[src/rtl/fifo_rd_to_axis_pkg.sv]
// fifo_axis_pkg: FIFO read-mode names and sizing helpers shared by the FIFO-to-AXIS reader
package fifo_axis_pkg;
  localparam string FWFT_TRUE = "true";
  localparam string FWFT_FALSE = "false";
  localparam int BUF_DEPTH = 2;
  function automatic int clogb2(input int n);
    int r;
    for (r = 0; (1 << r) < n; r++) begin end
    return r;
  endfunction
  localparam int PTR_W = clogb2(BUF_DEPTH);
  localparam int OCC_W = clogb2(BUF_DEPTH + 1);
endpackage

[src/rtl/fifo_rd_to_axis_if.sv]
// fifo_rd_to_axis_if: AXI-Stream data/valid/ready/last bundle
interface fifo_rd_to_axis_if #(parameter int data_width = 32);
  logic [data_width-1:0] data;
  logic valid;
  logic ready;
  logic last;
  modport master(output data, valid, last, input ready);
  modport slave(input data, valid, last, output ready);
endinterface

[src/rtl/fifo_rd_to_axis_skid_buf2.sv]
// axis_skid_buf2: two-entry circular output buffer with occupancy count
module axis_skid_buf2
  import fifo_axis_pkg::*;
#(
  parameter int data_width = 32
) (
  input  logic                  clk,
  input  logic                  rst_n,
  input  logic                  push,
  input  logic                  pop,
  input  logic [data_width-1:0] din,
  output logic [data_width-1:0] dout,
  output logic [OCC_W-1:0]      occ
);
  logic [data_width-1:0] mem_q [BUF_DEPTH];
  logic [PTR_W-1:0] wr_q, rd_q;
  logic [OCC_W-1:0] occ_q;
  always_ff @(posedge clk) begin
    if (push) mem_q[wr_q] <= din;
    if (!rst_n) begin
      wr_q  <= '0;
      rd_q  <= '0;
      occ_q <= '0;
    end else begin
      wr_q  <= wr_q + PTR_W'(push);
      rd_q  <= rd_q + PTR_W'(pop);
      occ_q <= occ_q + OCC_W'(push) - OCC_W'(pop);
    end
  end
  assign dout = mem_q[rd_q];
  assign occ  = occ_q;
endmodule

[src/rtl/fifo_rd_to_axis.sv]
// fifo_rd_to_axis: pops a sync FIFO (FWFT or latency-1) and streams words as AXIS with tlast framing
module fifo_rd_to_axis
  import fifo_axis_pkg::*;
#(
  parameter string fifo_fwft  = FWFT_TRUE,
  parameter int    data_width = 32,
  parameter int    len_width  = 16
) (
  input  logic                  clk,
  input  logic                  rst_n,
  input  logic                  en,
  input  logic [len_width-1:0]  pkt_len,
  output logic                  fifo_ren,
  input  logic [data_width-1:0] fifo_dout,
  input  logic                  fifo_empty_n,
  fifo_rd_to_axis_if.master     m_axis,
  output logic                  pkt_done,
  output logic                  busy
);
  logic pop, push, inflight, done_q;
  logic [OCC_W-1:0] occ;
  logic [len_width-1:0] cnt_q, cnt_d, len_q, len_d;
  axis_skid_buf2 #(.data_width(data_width)) u_buf (
    .clk(clk), .rst_n(rst_n), .push(push), .pop(pop),
    .din(fifo_dout), .dout(m_axis.data), .occ(occ)
  );
  assign pop = m_axis.valid & m_axis.ready;
  assign m_axis.valid = occ != '0;
  // a read is issued only if its word is guaranteed a buffer slot when it lands
  assign fifo_ren = rst_n & en & fifo_empty_n &
                    ((3'(occ) + 3'(inflight) - 3'(pop)) < 3'(BUF_DEPTH));
  if (fifo_fwft == FWFT_FALSE) begin : g_std
    logic inflight_q;
    always_ff @(posedge clk) begin
      if (!rst_n) inflight_q <= 1'b0;
      else inflight_q <= fifo_ren;
    end
    assign inflight = inflight_q;
    assign push = inflight_q;
  end else begin : g_fwft
    assign inflight = 1'b0;
    assign push = fifo_ren;
  end
  assign m_axis.last = cnt_q == (cnt_q == '0 ? pkt_len : len_q);
  always_comb begin
    cnt_d = pop ? (m_axis.last ? '0 : cnt_q + 1'b1) : cnt_q;
    len_d = (pop && cnt_q == '0) ? pkt_len : len_q;
  end
  always_ff @(posedge clk) begin
    if (!rst_n) begin
      cnt_q  <= '0;
      len_q  <= '0;
      done_q <= 1'b0;
    end else begin
      cnt_q  <= cnt_d;
      len_q  <= len_d;
      done_q <= pop & m_axis.last;
    end
  end
  assign pkt_done = done_q;
  assign busy = m_axis.valid | inflight | (cnt_q != '0);
endmodule

[src/flat_wrapper.sv]
// flat-port wrapper written by rule: the top's interface ports become plain ports
module fifo_rd_to_axis_flat import fifo_axis_pkg::*;
#(
  parameter string fifo_fwft  = FWFT_TRUE,
  parameter int    data_width = 32,
  parameter int    len_width  = 16
)
  (clk, rst_n, en, pkt_len, fifo_ren, fifo_dout, fifo_empty_n, pkt_done, busy, m_axis_data, m_axis_valid, m_axis_last, m_axis_ready);
  fifo_rd_to_axis_if #(.data_width(data_width)) m_axis_i ();
  input  logic clk;
  input  logic rst_n;
  input  logic en;
  input  logic [len_width-1:0] pkt_len;
  output logic fifo_ren;
  input  logic [data_width-1:0] fifo_dout;
  input  logic fifo_empty_n;
  output logic pkt_done;
  output logic busy;
  output wire logic [$bits(m_axis_i.data)-1:0] m_axis_data;
  output wire logic [$bits(m_axis_i.valid)-1:0] m_axis_valid;
  output wire logic [$bits(m_axis_i.last)-1:0] m_axis_last;
  input wire logic [$bits(m_axis_i.ready)-1:0] m_axis_ready;
  assign m_axis_data = m_axis_i.data;
  assign m_axis_valid = m_axis_i.valid;
  assign m_axis_last = m_axis_i.last;
  assign m_axis_i.ready = m_axis_ready;
  fifo_rd_to_axis #(.fifo_fwft(fifo_fwft), .data_width(data_width), .len_width(len_width)) u_core (.clk(clk), .rst_n(rst_n), .en(en), .pkt_len(pkt_len), .fifo_ren(fifo_ren), .fifo_dout(fifo_dout), .fifo_empty_n(fifo_empty_n), .m_axis(m_axis_i), .pkt_done(pkt_done), .busy(busy));
endmodule
[config.mk]
export PLATFORM = ihp-sg13g2
export DESIGN_NAME = fifo_rd_to_axis_flat
export DESIGN_NICKNAME = d
export VERILOG_FILES = /design/src/rtl/fifo_rd_to_axis_pkg.sv /design/src/rtl/fifo_rd_to_axis_if.sv /design/src/rtl/fifo_rd_to_axis_skid_buf2.sv /design/src/rtl/fifo_rd_to_axis.sv /design/src/flat_wrapper.sv
export SDC_FILE = /design/constraint.sdc
export NUM_CORES = 1
export LEC_CHECK = 0
export ABC_AREA = 0
export BUFFER_PORTS_ARGS = -buffer_cell sg13g2_buf_2
export CAP_MARGIN = 10
export CORE_ASPECT_RATIO = 0.6
export CORE_MARGIN = 25
export CORE_UTILIZATION = 25
export DETAILED_ROUTE_END_ITERATION = 7
export PLACE_DENSITY = 0.41
export SETUP_SLACK_MARGIN = 0.3
export SLEW_MARGIN = 20
export SYNTH_ARGS = -nofsm -noshare
export SYNTH_HDL_FRONTEND = slang
export SYNTH_HIERARCHICAL = 1
export SYNTH_SLANG_ARGS = --single-unit
[constraint.sdc]
create_clock -name clk -period 2.45 [get_ports clk]
set_clock_uncertainty 0.2 [all_clocks]
set_input_delay 0.245 -clock clk [delete_from_list [all_inputs] [get_ports clk]]
set_output_delay 0.245 -clock clk [all_outputs]
set_load 0.03 [all_outputs]
[ihp-sg13g2_excerpts/config.mk]
# Some lines of ihp-sg13g2/config.mk
# The design's config.mk overrides what is set with ?=.
export DONT_USE_CELLS += \
sg13g2_lgcp_1 \
sg13g2_sighold \
sg13g2_slgcp_1 \
sg13g2_dfrbp_2
export MIN_ROUTING_LAYER    ?= Metal2
export MAX_ROUTING_LAYER    ?= Metal5
[ihp-sg13g2_excerpts/tech.lef]
# Some lines of ihp-sg13g2/lef/sg13g2_tech.lef
LAYER Metal1
  TYPE ROUTING ;
  DIRECTION HORIZONTAL ;
  PITCH 0.42 ;
  WIDTH 0.16 ;
END Metal1
LAYER Metal2
  TYPE ROUTING ;
  DIRECTION VERTICAL ;
  PITCH 0.48 ;
  WIDTH 0.20 ;
END Metal2
LAYER Metal3
  TYPE ROUTING ;
  DIRECTION HORIZONTAL ;
  PITCH 0.42 ;
  WIDTH 0.20 ;
END Metal3
LAYER Metal4
  TYPE ROUTING ;
  DIRECTION VERTICAL ;
  PITCH 0.48 ;
  WIDTH 0.20 ;
END Metal4
LAYER Metal5
  TYPE ROUTING ;
  DIRECTION HORIZONTAL ;
  PITCH 0.42 ;
  WIDTH 0.20 ;
END Metal5
# Some lines of ihp-sg13g2/lef/sg13g2_stdcell.lef
SITE CoreSite
  CLASS CORE ;
  SIZE 0.48 BY 3.78 ;
END CoreSite
[ihp-sg13g2_excerpts/setRC.tcl]
# Some lines of ihp-sg13g2/setRC.tcl
# kohm/um and pF/um, for estimates until the routed wires are extracted.
set_layer_rc -layer Metal2 -resistance 2.53519E-03 -capacitance 1.69121E-04
set_layer_rc -layer Metal3 -resistance 1.54329E-03 -capacitance 1.82832E-04
set_layer_rc -layer Metal4 -resistance 6.31424E-04 -capacitance 1.66454E-04
set_layer_rc -layer Metal5 -resistance 6.84051E-04 -capacitance 8.57431E-05
set_wire_rc -signal -resistance 2.07259E-03 -capacitance 1.73072E-04
set_wire_rc -clock -resistance 2.48603E-03 -capacitance 1.44812E-04
[ihp-sg13g2_excerpts/cells.lib]
/* An excerpt, not the whole library; the values are those that the flow read. Cells: for some kinds
   of gate, the type with the most total area after synthesis. Some cells of the worst setup path
   after layout are included. Delay tables are given for some arcs of that path, cut to the rows and
   columns near its slews and loads. Of an arc's conditions, only those that set its delay on the
   path are kept. Other cells, attributes and tables are omitted. */
/* ihp-sg13g2/lib/sg13g2_stdcell_typ_1p20V_25C.lib */
library (sg13g2_stdcell_typ_1p20V_25C) {
  delay_model : table_lookup;
  capacitive_load_unit (1,pf);
  leakage_power_unit : "1pW";
  time_unit : "1ns";
  voltage_unit : "1V";
  nom_temperature : 25;
  nom_voltage : 1.2;
  operating_conditions (sg13g2_stdcell_typ_1p20V_25C) {
    process : 1;
    temperature : 25;
    voltage : 1.2;
  }
  lu_table_template (TIMING_DELAY_7x7ds1) {
    variable_1 : input_net_transition;
    variable_2 : total_output_net_capacitance;
  }
  cell (sg13g2_a221oi_1) {
    area : 14.5152;
    pin (Y) {
      direction : "output";
      function : "!((A1*A2)+(B1*B2)+C1)";
      max_capacitance : 0.3;
      timing () {
        related_pin : "C1";
        timing_sense : negative_unate;
        timing_type : combinational;
        when : "(A1 * !A2 * !B1 * !B2)";
        cell_fall (TIMING_DELAY_7x7ds1) {
          index_1 ("0.0966, 0.174, 0.3294, 0.6408");
          index_2 ("0.001, 0.0234");
          values ( \
            "0.0502378, 0.123184", \
            "0.0638506, 0.158274", \
            "0.0816278, 0.211206", \
            "0.104616, 0.288349" \
          );
        }
      }
    }
    pin (A1) {
      direction : "input";
      capacitance : 0.00296655;
      rise_capacitance : 0.00294125;
      fall_capacitance : 0.00299185;
    }
    pin (A2) {
      direction : "input";
      capacitance : 0.00300247;
      rise_capacitance : 0.00305076;
      fall_capacitance : 0.00295419;
    }
    pin (B1) {
      direction : "input";
      capacitance : 0.00292453;
      rise_capacitance : 0.00291621;
      fall_capacitance : 0.00293285;
    }
    pin (B2) {
      direction : "input";
      capacitance : 0.00302059;
      rise_capacitance : 0.00308525;
      fall_capacitance : 0.00295594;
    }
    pin (C1) {
      direction : "input";
      capacitance : 0.0028559;
      rise_capacitance : 0.00293337;
      fall_capacitance : 0.00277843;
    }
  }
  cell (sg13g2_buf_2) {
    area : 9.072;
    pin (X) {
      direction : "output";
      function : "A";
      max_capacitance : 0.6;
      timing () {
        related_pin : "A";
        timing_sense : positive_unate;
        timing_type : combinational;
        cell_rise (TIMING_DELAY_7x7ds1) {
          index_1 ("0.0186, 0.0966, 0.174");
          index_2 ("0.001, 0.0468");
          values ( \
            "0.0560683, 0.126202", \
            "0.0935084, 0.164723", \
            "0.117733, 0.190429" \
          );
        }
      }
    }
    pin (A) {
      direction : "input";
      capacitance : 0.00261926;
      rise_capacitance : 0.002663;
      fall_capacitance : 0.00257552;
    }
  }
  cell (sg13g2_buf_4) {
    area : 14.5152;
    pin (X) {
      direction : "output";
      function : "A";
      max_capacitance : 1.2;
      timing () {
        related_pin : "A";
        timing_sense : positive_unate;
        timing_type : combinational;
        cell_fall (TIMING_DELAY_7x7ds1) {
          index_1 ("0.0966, 0.174");
          index_2 ("0.001, 0.0936");
          values ( \
            "0.0998451, 0.165055", \
            "0.124525, 0.191821" \
          );
        }
      }
    }
    pin (A) {
      direction : "input";
      capacitance : 0.00370215;
      rise_capacitance : 0.0038592;
      fall_capacitance : 0.00354511;
    }
  }
  cell (sg13g2_dfrbpq_1) {
    area : 48.9888;
    cell_leakage_power : 510.516;
    pin (Q) {
      direction : "output";
      function : "IQ";
      max_capacitance : 0.3;
      timing () {
        related_pin : "CLK";
        timing_sense : non_unate;
        timing_type : rising_edge;
        cell_fall (TIMING_DELAY_7x7ds1) {
          index_1 ("0.0186, 0.0966, 0.174");
          index_2 ("0.039, 0.0648, 0.108");
          values ( \
            "0.243731, 0.300859, 0.396453", \
            "0.281603, 0.338701, 0.434144", \
            "0.306819, 0.363899, 0.459339" \
          );
        }
      }
    }
    pin (CLK) {
      direction : "input";
      capacitance : 0.00276968;
      rise_capacitance : 0.00296935;
      fall_capacitance : 0.00253673;
    }
    pin (D) {
      direction : "input";
      capacitance : 0.00141962;
      rise_capacitance : 0.00140953;
      fall_capacitance : 0.00142972;
    }
    pin (RESET_B) {
      direction : "input";
      capacitance : 0.00508666;
      rise_capacitance : 0.00509659;
      fall_capacitance : 0.00507838;
    }
    ff (IQ,IQN) {
      clear : "RESET_B'";
      clocked_on : "CLK";
      next_state : "D";
    }
  }
  cell (sg13g2_mux2_1) {
    area : 18.144;
    cell_leakage_power : 246.339;
    pin (X) {
      direction : "output";
      function : "(!S*A0)+(S*A1)";
      max_capacitance : 0.3;
    }
    pin (A0) {
      direction : "input";
      capacitance : 0.00278055;
      rise_capacitance : 0.00282301;
      fall_capacitance : 0.00273808;
    }
    pin (A1) {
      direction : "input";
      capacitance : 0.00288461;
      rise_capacitance : 0.0029269;
      fall_capacitance : 0.00284232;
    }
    pin (S) {
      direction : "input";
      capacitance : 0.00505031;
      rise_capacitance : 0.00509659;
      fall_capacitance : 0.00500403;
    }
  }
  cell (sg13g2_nand4_1) {
    area : 10.8864;
    pin (Y) {
      direction : "output";
      function : "!(A*B*C*D)";
      max_capacitance : 0.3;
      timing () {
        related_pin : "C";
        timing_sense : negative_unate;
        timing_type : combinational;
        cell_fall (TIMING_DELAY_7x7ds1) {
          index_1 ("0.0966, 0.174");
          index_2 ("0.001, 0.0234");
          values ( \
            "0.10484, 0.287102", \
            "0.122763, 0.31317" \
          );
        }
      }
    }
    pin (A) {
      direction : "input";
      capacitance : 0.00287103;
      rise_capacitance : 0.00290247;
      fall_capacitance : 0.00283958;
    }
    pin (B) {
      direction : "input";
      capacitance : 0.00301034;
      rise_capacitance : 0.00310698;
      fall_capacitance : 0.00291369;
    }
    pin (C) {
      direction : "input";
      capacitance : 0.00302907;
      rise_capacitance : 0.00313842;
      fall_capacitance : 0.00291972;
    }
    pin (D) {
      direction : "input";
      capacitance : 0.00299934;
      rise_capacitance : 0.00312127;
      fall_capacitance : 0.00287742;
    }
  }
  cell (sg13g2_nor2_1) {
    area : 7.2576;
    pin (Y) {
      direction : "output";
      function : "!(A+B)";
      max_capacitance : 0.3;
      timing () {
        related_pin : "A";
        timing_sense : negative_unate;
        timing_type : combinational;
        cell_rise (TIMING_DELAY_7x7ds1) {
          index_1 ("0.0966, 0.174");
          index_2 ("0.001, 0.0234");
          values ( \
            "0.0656106, 0.20404", \
            "0.078468, 0.231196" \
          );
        }
      }
    }
    pin (A) {
      direction : "input";
      capacitance : 0.00304068;
      rise_capacitance : 0.00301218;
      fall_capacitance : 0.00306918;
    }
    pin (B) {
      direction : "input";
      capacitance : 0.00291906;
      rise_capacitance : 0.00299277;
      fall_capacitance : 0.00284534;
    }
  }
  cell (sg13g2_nor4_2) {
    area : 21.7728;
    pin (Y) {
      direction : "output";
      function : "!(A+B+C+D)";
      max_capacitance : 0.6;
      timing () {
        related_pin : "D";
        timing_sense : negative_unate;
        timing_type : combinational;
        cell_rise (TIMING_DELAY_7x7ds1) {
          index_1 ("0.174, 0.3294, 0.6408");
          index_2 ("0.001, 0.0468");
          values ( \
            "0.10441, 0.392836", \
            "0.129409, 0.45039", \
            "0.166101, 0.55329" \
          );
        }
      }
    }
    pin (A) {
      direction : "input";
      capacitance : 0.00575888;
      rise_capacitance : 0.00569235;
      fall_capacitance : 0.0058254;
    }
    pin (B) {
      direction : "input";
      capacitance : 0.00571716;
      rise_capacitance : 0.00569981;
      fall_capacitance : 0.0057345;
    }
    pin (C) {
      direction : "input";
      capacitance : 0.00567206;
      rise_capacitance : 0.00570015;
      fall_capacitance : 0.00564397;
    }
    pin (D) {
      direction : "input";
      capacitance : 0.00553397;
      rise_capacitance : 0.00571868;
      fall_capacitance : 0.00534926;
    }
  }
  cell (sg13g2_o21ai_1) {
    area : 9.072;
    cell_leakage_power : 126.64;
    pin (Y) {
      direction : "output";
      function : "!((A1+A2)*B1)";
      max_capacitance : 0.3;
    }
    pin (A1) {
      direction : "input";
      capacitance : 0.00337155;
      rise_capacitance : 0.00346418;
      fall_capacitance : 0.00327892;
    }
    pin (A2) {
      direction : "input";
      capacitance : 0.0033406;
      rise_capacitance : 0.00352754;
      fall_capacitance : 0.00315366;
    }
    pin (B1) {
      direction : "input";
      capacitance : 0.00320963;
      rise_capacitance : 0.00329962;
      fall_capacitance : 0.00311964;
    }
  }
  cell (sg13g2_xnor2_1) {
    area : 14.5152;
    cell_leakage_power : 194.767;
    pin (Y) {
      direction : "output";
      function : "!(A^B)";
      max_capacitance : 0.3;
    }
    pin (A) {
      direction : "input";
      capacitance : 0.00562179;
      rise_capacitance : 0.00565498;
      fall_capacitance : 0.0055886;
    }
    pin (B) {
      direction : "input";
      capacitance : 0.00508831;
      rise_capacitance : 0.00510961;
      fall_capacitance : 0.00506701;
    }
  }
}
# The excerpt's cells in the synthesized netlist
synth_cells_by_type:
  columns: ["lib_cell", "n", "area_um2"]
  rows:
  - ["dfrbpq_1", 102, 4996.9]
  - ["mux2_1", 95, 1723.7]
  - ["xnor2_1", 23, 333.8]
  - ["o21ai_1", 21, 190.5]
  - ["nor4_2", 6, 130.6]
  - ["nand4_1", 8, 87.1]
  - ["buf_4", 5, 72.6]
  - ["buf_2", 6, 54.4]
  - ["a221oi_1", 2, 29.0]
  - ["nor2_1", 4, 29.0]
  - ["types not in the excerpt (25)", 143, 1547.6]
  - ["total", 415, 9195.3]

# Cell delays on the worst setup path of the routed design
# Extracted parasitics: loads include the wires, and delays are computed at the effective capacitance, not at the whole load.
layout_path_start:
  path_kind: "register -> output"
  launch_clk_at_ns: 0.2961
layout_path_arcs:
  columns: ["lib_cell", "pins", "edge_in_out", "input_wire_delay_ns", "input_transition_ns", "fanout", "load_cap_pF", "cell_delay_ns", "out_arrival_ns"]
  rows:
  - ["dfrbpq_1", "CLK -> Q", "rise -> fall", 0.0000, 0.0296, 6, 0.0570, 0.2880, 0.5841]
  - ["nor4_2", "D -> Y", "fall -> rise", 0.0014, 0.1789, 1, 0.0061, 0.1373, 0.7228]
  - ["nand4_1", "C -> Y", "rise -> fall", 0.0001, 0.1302, 1, 0.0044, 0.1410, 0.8639]
  - ["buf_4", "A -> X", "fall -> fall", 0.0000, 0.0975, 5, 0.0280, 0.1190, 0.9829]
  - ["nor4_1", "B -> Y", "fall -> rise", 0.0005, 0.0370, 1, 0.0072, 0.1902, 1.1736]
  - ["a221oi_1", "C1 -> Y", "rise -> fall", 0.0001, 0.1777, 2, 0.0100, 0.1024, 1.2761]
  - ["nor2_1", "A -> Y", "fall -> rise", 0.0001, 0.1015, 1, 0.0064, 0.1002, 1.3763]
  - ["buf_2", "A -> X", "rise -> rise", 0.0001, 0.0780, 1, 0.0332, 0.1341, 1.5105]
layout_capture:
  t_arrival_ns: 1.5110
  required_time_ns: 2.0050
  path_slack_ns: 0.4940

==> flow_metrics.py <==
metrics = {
    "synthesis": {
        "synth_cell_types": 35,
        "synth_top_area_share_pct": 54.34,
        "synthTopCellsByArea": "dfrbpq_1, mux2_1, xnor2_1",
        "syn_area_per_cell_um2": 22.16,
        "synth_top_flop_cell": "dfrbpq_1",
        "synth_most_common_cell": "dfrbpq_1",
        "yosysTopAreaCell": "dfrbpq_1",
        "netlist_instances": 415,
        "synth.yosys.seq_area_share_pct": 54.34,
        "yosys_warnings": 5,
        "ys_seq_elements": 102,
        "synthTopCellsByCount": "dfrbpq_1, mux2_1, xnor2_1",
        "netlist_area_mm2": 0.009195,
    },
    "global_route": {
        "antenna_found_initial": 0,
        "grt_pass1_vias": 4247,
        "grt_util_all_layers_pct": 4.632,
        "grt_pass1_wl_um": 30520,
        "grt_overflow": 0,
        "grt_max_degree": 17,
    },
    "route": {
        "via_per_inst": 5.273,
        "drcViolationCount": 0,
        "wire_per_inst_um": 29.45,
        "drt-initial-drc-count": 133,
        "wirelength_um": 20380,
        "ant_nets": 0,
        "vias": 3649,
        "first_pass_iters": 4,
    },
    "cts": {
        "insertion_delay_ns": 0.30,
        "clkSlewWorstSetupHoldPaths_ns": 0.03,
        "max-clock-path-buffers": 2,
        "cts_sinks": 102,
        "cts_resized": 0,
        "cts_tree": "built",
        "htreeDepth": 4,
        "cts_root_buffer": "buf_8",
        "numCtsBuffers": 17,
    },
    "layout": {
        "fin_nets": 737,
        "final_cell_area_mm2": 0.01229,
        "layout-drive-gt1-share_pct": 19.36,
        "area_growth_pct": 33.62,
        "antennaDiodeCount": 0,
    },
    "floorplan": {
        "num_io_pins": 90,
        "die_w_um": 297.6,
        "die_area_mm2": 0.05909,
        "num_rows": 38,
        "fp.coreArea_mm2": 0.03544,
        "die_h_um": 198.6,
        "n_tap_cell": 0,
        "start_util_pct": 25.95,
    },
    "power_and_ir_drop": {
        "p_per_area_mw_per_mm2": 493.6,
        "power_mw": 6.065,
        "vdd_ir_drop_max_mv": 4.053,
        "swShare_pct": 25.15,
        "power.share.clock_pct": 25.0,
        "p_leak_nw": 1515,
        "pwr-share-seq_pct": 49.0,
        "p_comb_share_pct": 26.0,
        "p_switching_mw": 1.525,
        "p_int_mw": 4.538,
    },
    "place": {
        "hpwl_um": 15870,
        "gp_congestion": 0.5079,
        "numPortBuffers": 89,
        "post-place-ws_ns": 0.4082,
        "dpl-instance-area_mm2": 0.01065,
    },
    "sta": {
        "rsz0062_at_grt": "no",
        "fin_ws_ns": 0.4940,
        "slew_viol_final": 0,
        "setup_viol": 0,
        "hold_viol_final": 0,
        "max_slew_margin_pct": 79.57,
        "finalCritPeriodShare_pct": 79.84,
        "setup-tns-final_ns": 0,
        "drv_fanout": 1,
        "fmaxAchievable_mhz": 511.2,
        "fin_crit_ns": 1.956,
        "tightest_slew_ns": 0.5122,
    },
    "job": {
        "maxCapViolations": 0,
    },
    "worst_setup_path": {
        "path_class": "flop to output pin",
        "r2r_cells": 9,
        "cp.required_ns": 2.01,
        "crit_arrival_ns": 1.51,
        "end_kind": "output pin",
        "startpoint_type": "flop",
        "worst-path-max-fanout": 6,
    },
    "min_path": {
        "hold_path_class": "flop to flop",
        "worstHoldPathCells": 1,
    },
    "status": {
        "failed_checks": "fanout limit",
        "outcome": "finished with violations",
    },
}
worst max-delay path, stage by stage (launching register included):
cell      delay (ns)
dfrbpq_1        0.29
nor4_2          0.14
nand4_1         0.14
buf_4           0.12
nor4_1          0.19
a221oi_1        0.10
nor2_1          0.10
buf_2           0.13
through the flow:
step | hold slack [ns] | util, % | std cells
6_report | 0.1153 | 34.67 | 692
5_1_grt | 0.1254 | 34.67 | 692
4_1_cts | 0.1185 | 34.65 | 691
3_5_place_dp | 0.1091 | 30.04 | 612
3_3_place_gp | 0.1080 | 30.04 | 612
2_1_floorplan | 0.09318 | - | 515
placed cells by master, fill, tap and decap left out, types with 3 or more instances in the layout:
cell and n:
dlygate4sd3_1 49, and2_1 9, tiehi 102, buf_1 32, inv_1 15, nand3_1 8, o21ai_1 21, dfrbpq_1 102
nor4_2 6, a21oi_1 18, nor2_1 4, and4_1 3, xor2_1 15, buf_16 16, nor3_2 11, nor4_1 3
nor2b_1 7, nand4_1 8, xnor2_1 23, nand2_1 21, mux2_1 95, nand2b_1 9, buf_2 91, nor3_1 6
per-layer routing:
metal,vias to the layer above,global-route usage (%),part of all wire (%),wire length (um)
Metal3,19,8.404,49,10030
Metal5,-,0,0.039,8
Metal2,1641,10.30,50,10260
Metal4,2,0,0.40,81
Metal1,1987,-,-,-
cell families (layout without fill, tap and decap cells):
family                 count (synthesis)  after routing  share of synthesized area [%]
flip-flops                           102            102                          54.34
AND/OR/NAND/NOR                      102            102                          11.84
buffers and inverters                 30            207                          3.946
XOR/XNOR                              38             38                          5.998
multiplexers                          97             97                          19.18
other                                  2            102                         0.1579
AO/OA/AOI/OAI                         44             44                          4.537
final timing paths:
kind	start	endpoint	slack, ns
setup reg to reg	u_core/cnt_q[6]	u_core/cnt_q[4]	0.57
setup / recovery	u_core/cnt_q[6]	m_axis_last	0.49
hold reg to reg	u_core/u_buf/mem_q[1][1]	u_core/u_buf/mem_q[1][1]	0.12
hold / removal	u_core/u_buf/mem_q[1][1]	u_core/u_buf/mem_q[1][1]	0.12
power groups by stage:
| stage | Clock [mW] | Combinational [mW] | Sequential (mW) |
|---|---|---|---|
| after floorplan | 0 | 1.10 | 2.93 |
| after global placement | 0 | 1.53 | 2.99 |
| after detailed placement | 0 | 1.52 | 3.00 |
| after CTS | 1.57 | 1.60 | 2.98 |
| after global routing | 1.63 | 1.72 | 3.01 |
| final | 1.52 | 1.58 | 2.97 |
flip-flops by register name (all words and copies together), names as in the netlist, named ones only:
name and count:
u_core/len_q 16, u_core/u_buf/rd_q 1, u_core/u_buf/mem_q 64, u_core/pkt_done 1, u_core/cnt_q 16, u_core/u_buf/wr_q 1
u_core/u_buf/occ 2
layout make-up:
| type | instances | area [um2] |
|---|---|---|
| multi-input cells | 281 | 3821 |
| clock buffers | 17 | 749.3 |
| inverters | 6 | 38.10 |
| clock inverters | 10 | 54.43 |
| tie cells | 102 | 740.3 |
| repair buffers | 174 | 1887 |
| fillers | 2301 | 23150 |
| flip-flops and latches | 102 | 4997 |
timing repair:
| action | CTS | global route |
|---|---|---|
| hold buffers | 49 | 0 |
| pin swaps | 2 | 1 |
| setup buffers | 3 | 1 |
| hold endpoints to repair | 81 | 0 |
| endpoints found under the setup margin | 1 | 1 |
No activity file was read; power rests on OpenSTA's default activity.
